--- config.mk ---
export PLATFORM = asap7
export DESIGN_NAME = mem_arbiter_flat
export DESIGN_NICKNAME = d
export VERILOG_FILES = /design/src/rtl/cpu_types_pkg.sv /design/src/rtl/mem_arbiter_if.sv /design/src/rtl/arb_timer.sv /design/src/rtl/mem_arbiter.sv /design/src/flat_wrapper.sv
export SDC_FILE = /design/constraint.sdc
export NUM_CORES = 1
export LEC_CHECK = 0
export ABC_AREA = 1
export BUFFER_PORTS_ARGS = -buffer_cell BUFx2_ASAP7_75t_R
export CAP_MARGIN = 30
export CORE_AREA = 1 1 9.3 9.5
export CORNER = TC
export CTS_BUF_LIST = BUFx8_ASAP7_75t_R
export CTS_CLUSTER_DIAMETER = 40
export CTS_CLUSTER_SIZE = 8
export DETAILED_ROUTE_END_ITERATION = 10
export DIE_AREA = 0 0 10.3 10.5
export GPL_TIMING_DRIVEN = 0
export PLACE_DENSITY = 0.95
export SLEW_MARGIN = 20
export SYNTH_ARGS = -nofsm -noshare
export SYNTH_HDL_FRONTEND = slang
export SYNTH_SLANG_ARGS = --single-unit
--- constraint.sdc ---
# times in ps, capacitances in fF
create_clock -name CLK -period 550 [get_ports CLK]
set_clock_uncertainty 15 [all_clocks]
set_input_delay 110 -clock CLK [delete_from_list [all_inputs] [get_ports CLK]]
set_output_delay 110 -clock CLK [all_outputs]
set_load 0.5 [all_outputs]
--- src/rtl/cpu_types_pkg.sv ---
// Shared types for the memory arbiter: RAM handshake states and the arbiter
// FSM state encoding, plus a small helper to decode the RAM "data ready" state.
package cpu_types_pkg;

  localparam int WORD_W = 32;

  typedef enum logic [1:0] {
    FREE   = 2'd0,
    BUSY   = 2'd1,
    ACCESS = 2'd2,
    ERROR  = 2'd3
  } ramstate_t;

  typedef enum logic [1:0] {
    IDLE = 2'd0,
    IGNT = 2'd1,
    DGNT = 2'd2,
    DONE = 2'd3
  } arb_state_t;

  // Only ACCESS completes a transfer; FREE, BUSY and ERROR all mean "keep waiting".
  function automatic logic ram_ready(input logic [1:0] st);
    return st == ACCESS;
  endfunction

endpackage

--- src/rtl/mem_arbiter_if.sv ---
// Bus bundle between the two caches, the arbiter and the RAM.
// slave  : the arbiter's view (takes requests and RAM responses).
// master : the environment's view (caches and RAM model).
interface mem_arbiter_if;
  import cpu_types_pkg::*;

  logic              iREN;
  logic [WORD_W-1:0] iaddr;
  logic              iwait;
  logic [WORD_W-1:0] iload;

  logic              dREN;
  logic              dWEN;
  logic [WORD_W-1:0] daddr;
  logic [WORD_W-1:0] dstore;
  logic              dwait;
  logic [WORD_W-1:0] dload;

  logic              ramREN;
  logic              ramWEN;
  logic [WORD_W-1:0] ramaddr;
  logic [WORD_W-1:0] ramstore;
  logic [WORD_W-1:0] ramload;
  logic [1:0]        ramstate;

  logic              err;

  modport slave (
    input  iREN, iaddr, dREN, dWEN, daddr, dstore, ramload, ramstate,
    output iwait, iload, dwait, dload, ramREN, ramWEN, ramaddr, ramstore, err
  );

  modport master (
    output iREN, iaddr, dREN, dWEN, daddr, dstore, ramload, ramstate,
    input  iwait, iload, dwait, dload, ramREN, ramWEN, ramaddr, ramstore, err
  );

endinterface

--- src/rtl/arb_timer.sv ---
// Wait counter for a granted access. Held at zero outside a grant, counts
// every granted cycle the RAM is not in ACCESS, saturates instead of wrapping.
module arb_timer #(
  parameter int TIMEOUT_CYCLES = 64
) (
  input  logic CLK,
  input  logic nRST,
  input  logic clr_i,
  input  logic inc_i,
  output logic expired_o
);

  localparam int CNT_W = $clog2(TIMEOUT_CYCLES) + 1;
  localparam logic [CNT_W-1:0] CNT_LAST = CNT_W'(TIMEOUT_CYCLES - 1);

  logic [CNT_W-1:0] cnt_q, cnt_d;

  // Next count: clear, count up, or hold at all-ones.
  always_comb begin
    cnt_d = cnt_q;
    if (clr_i) begin
      cnt_d = '0;
    end else if (inc_i && (cnt_q != '1)) begin
      cnt_d = cnt_q + CNT_W'(1);
    end
  end

  // Count register, cleared asynchronously.
  always_ff @(posedge CLK or negedge nRST) begin
    if (!nRST) begin
      cnt_q <= '0;
    end else begin
      cnt_q <= cnt_d;
    end
  end

  assign expired_o = (cnt_q == CNT_LAST);

endmodule

--- src/rtl/mem_arbiter.sv ---
// Two-port memory arbiter: icache and dcache share one RAM port.
//
// state | meaning
// IDLE  | no grant; pick next requester, no RAM strobes
// IGNT  | icache owns the RAM port, waiting for ACCESS or timeout
// DGNT  | dcache owns the RAM port, waiting for ACCESS or timeout
// DONE  | one-cycle bubble after a completion, all strobes low
//
// Build option MEM_ARB_RR_EN: when defined, simultaneous requests alternate
// between the caches using a last-served flag; when undefined the dcache
// always wins and no last-served flag exists.
module mem_arbiter
  import cpu_types_pkg::*;
#(
  parameter int TIMEOUT_CYCLES = 64
) (
  input  logic          CLK,
  input  logic          nRST,
  mem_arbiter_if.slave  bus
);

  arb_state_t state_q, state_d;
  logic       err_q, err_d;
  logic       granted;
  logic       expired;
  logic       tmo;
  logic       d_req;
  logic       pick_d;

`ifdef MEM_ARB_RR_EN
  logic       last_d_q, last_d_d;   // 1: dcache was served last
`endif

  assign granted = (state_q == IGNT) || (state_q == DGNT);
  assign d_req   = bus.dREN | bus.dWEN;

`ifdef MEM_ARB_RR_EN
  assign pick_d = d_req && !(bus.iREN && last_d_q);
`else
  assign pick_d = d_req;
`endif

  arb_timer #(
    .TIMEOUT_CYCLES (TIMEOUT_CYCLES)
  ) u_timer (
    .CLK       (CLK),
    .nRST      (nRST),
    .clr_i     (!granted),
    .inc_i     (granted && !ram_ready(bus.ramstate)),
    .expired_o (expired)
  );

  // Next-state and bus decode; strobes follow the live request so a drop
  // takes the strobe down in the same cycle.
  always_comb begin
    state_d      = state_q;
    err_d        = err_q;
    tmo          = 1'b0;
    bus.ramREN   = 1'b0;
    bus.ramWEN   = 1'b0;
    bus.ramaddr  = '0;
    bus.ramstore = '0;
    bus.iwait    = 1'b1;
    bus.dwait    = 1'b1;
`ifdef MEM_ARB_RR_EN
    last_d_d     = last_d_q;
`endif
    case (state_q)
      IDLE: begin
        if (pick_d) begin
          state_d = DGNT;
        end else if (bus.iREN) begin
          state_d = IGNT;
        end
      end
      IGNT: begin
        if (!bus.iREN) begin
          state_d = IDLE;
        end else begin
          bus.ramREN  = 1'b1;
          bus.ramaddr = bus.iaddr;
          if (ram_ready(bus.ramstate) || expired) begin
            bus.iwait = 1'b0;
            tmo       = !ram_ready(bus.ramstate);
            state_d   = DONE;
`ifdef MEM_ARB_RR_EN
            last_d_d  = 1'b0;
`endif
          end
        end
      end
      DGNT: begin
        if (!d_req) begin
          state_d = IDLE;
        end else begin
          bus.ramREN   = bus.dREN;
          bus.ramWEN   = bus.dWEN & ~bus.dREN;
          bus.ramaddr  = bus.daddr;
          bus.ramstore = bus.dstore;
          if (ram_ready(bus.ramstate) || expired) begin
            bus.dwait = 1'b0;
            tmo       = !ram_ready(bus.ramstate);
            state_d   = DONE;
`ifdef MEM_ARB_RR_EN
            last_d_d  = 1'b1;
`endif
          end
        end
      end
      DONE: begin
        state_d = IDLE;
      end
      default: begin
        state_d = IDLE;
      end
    endcase
    if (tmo) begin
      err_d = 1'b1;
    end
  end

  // State, sticky error and last-served registers, all cleared asynchronously.
  always_ff @(posedge CLK or negedge nRST) begin
    if (!nRST) begin
      state_q  <= IDLE;
      err_q    <= 1'b0;
`ifdef MEM_ARB_RR_EN
      last_d_q <= 1'b0;
`endif
    end else begin
      state_q  <= state_d;
      err_q    <= err_d;
`ifdef MEM_ARB_RR_EN
      last_d_q <= last_d_d;
`endif
    end
  end

  // Read data passes straight through, zeroed when the access timed out.
  assign bus.iload = tmo ? '0 : bus.ramload;
  assign bus.dload = tmo ? '0 : bus.ramload;
  assign bus.err   = err_q;

endmodule
--- src/flat_wrapper.sv ---
// flat-port wrapper written by rule: the top's interface ports become plain ports
module mem_arbiter_flat import cpu_types_pkg::*;
#(
  parameter int TIMEOUT_CYCLES = 64
)
  (CLK, nRST, bus_iREN, bus_iaddr, bus_dREN, bus_dWEN, bus_daddr, bus_dstore, bus_ramload, bus_ramstate, bus_iwait, bus_iload, bus_dwait, bus_dload, bus_ramREN, bus_ramWEN, bus_ramaddr, bus_ramstore, bus_err);
  mem_arbiter_if bus_i ();
  input  logic CLK;
  input  logic nRST;
  input wire logic [$bits(bus_i.iREN)-1:0] bus_iREN;
  input wire logic [$bits(bus_i.iaddr)-1:0] bus_iaddr;
  input wire logic [$bits(bus_i.dREN)-1:0] bus_dREN;
  input wire logic [$bits(bus_i.dWEN)-1:0] bus_dWEN;
  input wire logic [$bits(bus_i.daddr)-1:0] bus_daddr;
  input wire logic [$bits(bus_i.dstore)-1:0] bus_dstore;
  input wire logic [$bits(bus_i.ramload)-1:0] bus_ramload;
  input wire logic [$bits(bus_i.ramstate)-1:0] bus_ramstate;
  output wire logic [$bits(bus_i.iwait)-1:0] bus_iwait;
  output wire logic [$bits(bus_i.iload)-1:0] bus_iload;
  output wire logic [$bits(bus_i.dwait)-1:0] bus_dwait;
  output wire logic [$bits(bus_i.dload)-1:0] bus_dload;
  output wire logic [$bits(bus_i.ramREN)-1:0] bus_ramREN;
  output wire logic [$bits(bus_i.ramWEN)-1:0] bus_ramWEN;
  output wire logic [$bits(bus_i.ramaddr)-1:0] bus_ramaddr;
  output wire logic [$bits(bus_i.ramstore)-1:0] bus_ramstore;
  output wire logic [$bits(bus_i.err)-1:0] bus_err;
  assign bus_i.iREN = bus_iREN;
  assign bus_i.iaddr = bus_iaddr;
  assign bus_i.dREN = bus_dREN;
  assign bus_i.dWEN = bus_dWEN;
  assign bus_i.daddr = bus_daddr;
  assign bus_i.dstore = bus_dstore;
  assign bus_i.ramload = bus_ramload;
  assign bus_i.ramstate = bus_ramstate;
  assign bus_iwait = bus_i.iwait;
  assign bus_iload = bus_i.iload;
  assign bus_dwait = bus_i.dwait;
  assign bus_dload = bus_i.dload;
  assign bus_ramREN = bus_i.ramREN;
  assign bus_ramWEN = bus_i.ramWEN;
  assign bus_ramaddr = bus_i.ramaddr;
  assign bus_ramstore = bus_i.ramstore;
  assign bus_err = bus_i.err;
  mem_arbiter #(.TIMEOUT_CYCLES(TIMEOUT_CYCLES)) u_core (.CLK(CLK), .nRST(nRST), .bus(bus_i));
endmodule
==> results.toml, run 1 <==
[timing]
timing_max_transition_violations_final = 0
max_clock_freq_ghz = 2.11
hold_viol = 0
hold_ws_ps = 40.6
slew_at_the_pin_with_the_worst_max_slew_slack_ps = 60.2
final.period_utilization_pct = 86.1
rsz0062_at_grt = "no"
min_period_ps = 473
timing.final.setup_violations = 0
setup_total_negative_slack_ps = 0
maxSlewHeadroom_pct = 81.2

[synth]
ys_ff_latch = 10
ys_warn_count = 1
gate_count_post_synth = 235
syn_area_sq_um = 24.7
post_synth_num_cell_types = 27
postSynthAreaPerCell_sq_um = 0.105
synth_seq_area_share_pct = 15.3

[global_routing]
global_route_wire_length_before_repair_um = 1720
grt_pass1_vias = 3464
grt_util_all_layers_pct = 12.2
pin_count_of_the_biggest_net_entering_global_routing = 11
globalRoute.totalOverflow = 0

[clock_tree]
cts.htree.levels = 1
clkSlewWorstSetupHoldPaths_ps = 11
clock_tree_from_tritoncts = "done"
cts_resized = 0
numClockSinks = 10
skew_pair_late_insertion_delay_ps = 42
cts_max_path_buffers = 2
cts_made_buffers = 3
clk_root_buf = "BUFx8_ASAP7_75t_R"
post_cts.repair.setup_buffers = 0
ctsHoldBuffers = 0

[power_and_ir_drop]
combPwrFrac_pct = 67.8
clkPwrFrac_pct = 18.5
power_report.internal_total_uw = 111
sw_frac_of_total_pct = 36.6
power.density_cell_area_mw_per_mm2 = 3740
static-leakage-power_nw = 40.6
power.switching_uw = 64.4
seqPwrFrac_pct = 13.6
totalPowerFinal_uw = 176
ir_drop_mv = 1.69

[route]
routed_wirelength_um = 1150
detailedRoute.firstPassIterationCount = 4
m2Wirelength_um = 336
wl_m3_um = 472
wirelength_per_cell_um = 1.99
routed-wl-m4_um = 241
drt.antenna.violating_nets = 0
drt_drc_violations_left = 0
vias_per_cell = 6.30
detailedRoute.firstIterationViolations = 54
vias = 3636

[finish]
flow.area_growth_from_synthesis_pct = 90.5
multiInputGateArea_sq_um = 15.7
seqCellArea_sq_um = 3.79
layout.core_utilization_pct = 68.1
fillers = 354
antenna_cells = 0
layout_commonest_cell = "BUFx2_ASAP7_75t_R"
drive_above_1_share_pct = 71.8
finalNetCount = 651
most-common-layout-cells = "BUFx2_ASAP7_75t_R, AND3x1_ASAP7_75t_R, AO32x1_ASAP7_75t_R, OA21x2_ASAP7_75t_R, INVx1_ASAP7_75t_R"

[flow_run]
maxCapViolCount = 0

[floorplan]
fp.dieArea_sq_um = 108
core-area_sq_um = 69.2
floorplan.initialDensity_pct = 35.7
design.portCount = 268
die_w_um = 10.3
die_height_um = 10.5
rows = 31

[worst_hold_path]
min_path_type = "register to register"

[place]
place.gp.congestion = 0.663
port-buffer-count = 267
detailed_place_hpwl_um = 1030

[setup_path]
timing.critical_path.arrival_ps = 348
timing.setup.critical_path_class = "register to output port"
critical_path.endpoint_type = "output port"
worstPathMaxFanout = 10
crit_required_ps = 425
startpoint_type = "register"

[outcome]
status = "finished clean"
==> critical path, stage by stage (launching register included) <==
cell and delay, ps:
DFFASRHQNx1_ASAP7_75t_R 77, INVx4_ASAP7_75t_R 17, NOR2x2_ASAP7_75t_R 20, NOR2x2_ASAP7_75t_R 29, INVx6_ASAP7_75t_R 19, NAND2x2_ASAP7_75t_R 13, AO21x2_ASAP7_75t_R 37, BUFx6f_ASAP7_75t_R 26
OA21x2_ASAP7_75t_R 26, BUFx2_ASAP7_75t_R 19, BUFx2_ASAP7_75t_R 18
==> per-layer routing <==
layer,vias to the layer above,share of wire (%),track usage [%]
M6,4,0.17,0.234
M7,-,0,0
M1,1373,-,-
M2,1723,29,22.5
M4,120,21,9.55
M5,2,8.2,6.47
M3,414,41,21.9
==> sequential cells by signal, summed over array words and instances, names as in the netlist <==
signal,cells
u_core.state_q,2
u_core.bus.err,1
u_core.u_timer.cnt_q,7
==> cells in the mapped netlist <==
library cell             count  area share (%)
XOR2x2_ASAP7_75t_R           1            0.65
NOR2x2_ASAP7_75t_R           2             1.2
OAI21x1_ASAP7_75t_R          9             4.2
DFFASRHQNx1_ASAP7_75t_R     10              15
OA21x2_ASAP7_75t_R          32              13
INVx6_ASAP7_75t_R            1            0.47
NAND3x1_ASAP7_75t_R          1            0.65
TIEHIx1_ASAP7_75t_R          1            0.18
AND3x1_ASAP7_75t_R          35              12
NOR3x1_ASAP7_75t_R           2             1.3
BUFx6f_ASAP7_75t_R           3             1.8
NAND2x2_ASAP7_75t_R          1            0.59
OR3x1_ASAP7_75t_R            1            0.35
INVx4_ASAP7_75t_R            1            0.35
AO21x1_ASAP7_75t_R           4             1.4
INVx1_ASAP7_75t_R           15             2.7
AND2x2_ASAP7_75t_R           5             1.8
AO32x1_ASAP7_75t_R          32              15
OAI22x1_ASAP7_75t_R          1            0.59
AO21x2_ASAP7_75t_R           1            0.41
BUFx3_ASAP7_75t_R            3             1.1
AND4x1_ASAP7_75t_R           1            0.41
AOI21x1_ASAP7_75t_R          5             2.4
BUFx2_ASAP7_75t_R           49              14
AOI211x1_ASAP7_75t_R         1            0.71
NOR2x1_ASAP7_75t_R           9             3.2
NAND2x1_ASAP7_75t_R          9             3.2
==> metrics by stage <==
| stage | cells | worst slack [ps] | instance area [sq um] |
|---|---|---|---|
| after global placement | 573 | 96.8 | 46.4 |
| final | 577 | 76.7 | 47.1 |
| after detailed placement | 573 | 95.9 | 46.4 |
| after global routing | 577 | 63.9 | 47.1 |
| after CTS | 577 | 75.1 | 47.1 |
| after floorplan | 244 | 142 | 25.1 |
==> worst paths after layout <==
path | slack, ps | from | to | depth (start not counted)
min in group asynchronous | 54 | nRST | u_core.u_timer.cnt_q[2] | 1
setup / recovery | 77 | u_core.state_q[0] | bus_iload[22] | 10
hold / removal | 41 | u_core.bus.err | u_core.bus.err | 1
setup reg to reg | 261 | u_core.state_q[0] | u_core.bus.err | 8
max in group asynchronous | 456 | nRST | u_core.state_q[1] | 1
hold reg to reg | 41 | u_core.bus.err | u_core.bus.err | 1
==> cell type report <==
cell class	instances	area share (%)
Buffer	55	9.07
Clock buffer	4	1.49
Inverter	17	1.83
Multi-Input combinational cell	152	33.4
Sequential cell	10	8.05
Tap cell	62	3.84
Tie cell	10	0.929
Timing Repair Buffer	267	41.3
==> logic make-up (layout without fill, tap and decap cells) <==
group | Yosys count | after routing | synth area share, %
DFF | 10 | 10 | 15.3
other | 1 | 10 | 0.177
and+or+nand+nor | 66 | 66 | 25.0
AOI/OAI and AO/OA | 85 | 85 | 38.1
buffers and inverters | 72 | 343 | 20.8
xor gates and xnor gates | 1 | 1 | 0.649
==> power groups by stage <==
stage / combinational [mW] / sequential (mW) / clock, mW
after CTS: 0.119 / 0.0240 / 0.0331
final: 0.119 / 0.0240 / 0.0326
after floorplan: 0.0671 / 0.0239 / 0
after detailed placement: 0.119 / 0.0243 / 0
after global placement: 0.117 / 0.0241 / 0
after global routing: 0.125 / 0.0242 / 0.0338
No activity file was read; power rests on OpenSTA's default activity.
==> run 2: changes to the inputs <==
CORE_AREA = 2 2 10.3 10.5   (was 1 1 9.3 9.5)
CTS_CLUSTER_DIAMETER = 8   (was 40)
DIE_AREA = 0 0 12.3 12.5   (was 0 0 10.3 10.5)
==> results.toml, run 2 (synthesized netlist as in run 1, its figures left out) <==
[route]
m2Wirelength_um = 424
vias = 3677
routed_wirelength_um = 1490
vias_per_cell = 6.39
detailedRoute.firstIterationViolations = 71
detailedRoute.firstPassIterationCount = 4
routed-wl-m4_um = 424
drt.antenna.violating_nets = 0
wirelength_per_cell_um = 2.60
drt_drc_violations_left = 0
wl_m3_um = 506

[timing]
max_clock_freq_ghz = 2.09
min_period_ps = 478
slew_at_the_pin_with_the_worst_max_slew_slack_ps = 62.3
final.period_utilization_pct = 86.9
timing_max_transition_violations_final = 0
rsz0062_at_grt = "no"
hold_ws_ps = 39.9
post-route-worst-setup-slack_ps = 72.2
hold_viol = 0
setup_total_negative_slack_ps = 0
timing.final.setup_violations = 0
maxSlewHeadroom_pct = 80.5

[place]
port-buffer-count = 267
detailed_place_hpwl_um = 1370
post-place-ws_ps = 93.9
place.gp.congestion = 0.658
placed_cell_area_sq_um = 46.3

[clock_tree]
clock_tree_from_tritoncts = "done"
cts_max_path_buffers = 2
clkSlewWorstSetupHoldPaths_ps = 11
ctsHoldBuffers = 0
numClockSinks = 10
clk_root_buf = "BUFx8_ASAP7_75t_R"
post_cts.repair.setup_buffers = 0
cts.htree.levels = 1
cts_resized = 0
skew_pair_late_insertion_delay_ps = 42
cts_made_buffers = 3

[setup_path]
worst_r2r_path_depth = 8
startpoint_type = "register"
critical_path.endpoint_type = "output port"
timing.rr.start = "u_core.state_q[0]"
timing.critical_path.arrival_ps = 353
worstPathMaxFanout = 10
crit_buf_inv = 5
timing.critical_path.cells = "INVx4, NOR2x2, NOR2x2, INVx6, NAND2x2, AO21x2, BUFx6f, OA21x2, BUFx2, BUFx2"
minimum_setup_slack_among_reg_to_reg_paths_ps = 258
timing.setup.critical_path_class = "register to output port"
maximum_cell_stage_delay_along_the_critical_path_ps = 78
cp_slowest_cell = "DFFASRHQNx1_ASAP7_75t_R"
critical_path.top_delay_family = "buffers and inverters"
crit_required_ps = 425
timing.rr.end = "u_core.bus.err"

[floorplan]
fp.dieArea_sq_um = 154
rows = 30
die_w_um = 12.3
design.portCount = 268
die_height_um = 12.5
floorplan.initialDensity_pct = 37.2
core-area_sq_um = 66.5

[power_and_ir_drop]
power.density_cell_area_mw_per_mm2 = 3810
totalPowerFinal_uw = 179
ir_drop_mv = 1.01
static-leakage-power_nw = 40.6

[worst_hold_path]
worst_hold_path.endpoint = "u_core.bus.err"
hold_path_startpoint = "u_core.bus.err"
min_path_cells = 1
min_path_type = "register to register"

[finish]
fillers = 347
top_register = "u_core.u_timer.cnt_q"
flow.area_growth_from_synthesis_pct = 90.3
antenna_cells = 0
most-common-layout-cells = "BUFx2_ASAP7_75t_R, AND3x1_ASAP7_75t_R, AO32x1_ASAP7_75t_R, OA21x2_ASAP7_75t_R, INVx1_ASAP7_75t_R"
layout_commonest_cell = "BUFx2_ASAP7_75t_R"
largest_register_ffs = 7
postLayoutCellArea_sq_um = 47.0
drive_above_1_share_pct = 71.8
finalNetCount = 651

[global_routing]
globalRoute.totalOverflow = 0
pin_count_of_the_biggest_net_entering_global_routing = 11
gr-usage-m4_pct = 14.9
grt_pass1_vias = 3585
global_route_wire_length_before_repair_um = 2120
grt_util_all_layers_pct = 11.1
globalRoutem3Util_pct = 17.7
grt.m2_usage_pct = 18.0
grt-busiest-layer = "M2"

[outcome]
status = "finished clean"

[flow_run]
maxCapViolCount = 0
==> run 2: area by class of cell <==
class	instances	area, sq um	area share, %
plain buffers	55	4.27	9.09
flip-flops and latches	10	3.79	8.06
repair buffers	267	19.5	41.4
well taps	60	1.75	3.72
clock buffers	4	0.700	1.49
tie cells	10	0.437	0.930
inverters	17	0.860	1.83
multi-input cells	152	15.7	33.5
==> run 2: worst max-delay path by stage <==
stage	from	end	slack [ps]	depth (start not counted)
after global routing	u_core.state_q[0]	bus_iload[2]	62	10
final	u_core.state_q[0]	bus_iload[18]	72	10
after CTS	u_core.state_q[0]	bus_iload[2]	73	10
after global placement	bus_ramstate[0]	bus_iload[2]	96	10
after floorplan	bus_ramstate[0]	bus_iload[22]	142	8
after detailed placement	bus_ramstate[0]	bus_iload[2]	94	10
==> run 2: through the flow <==
stage	util [%]	instances
floorplan	-	244
global placement	69.7	571
detailed placement	69.7	571
CTS	70.7	575
global route	70.7	575
finish	70.7	575
==> run 2: per-layer routing <==
layer	part of all wire, %	up-vias
M1	-	1373
M2	28	1802
M3	34	418
M4	28	84
M5	9.2	0
M6	0	0
M7	0	-
==> run 2: worst reg2reg max path: stages (launching register included) <==
cell and delay, ps:
DFFASRHQNx1_ASAP7_75t_R 78, INVx4_ASAP7_75t_R 18, NOR2x2_ASAP7_75t_R 20, NOR2x2_ASAP7_75t_R 30, INVx6_ASAP7_75t_R 20, NAND2x2_ASAP7_75t_R 14
AO21x2_ASAP7_75t_R 37, BUFx6f_ASAP7_75t_R 28, OAI21x1_ASAP7_75t_R 13
==> run 2: where the power goes <==
part	switching (mW)	total, mW	leakage (nW)	internal, mW
sequential	0.00407	0.0241	1.60	0.0201
combinational	0.0552	0.122	38.1	0.0669
clock	0.00837	0.0328	0.955	0.0245
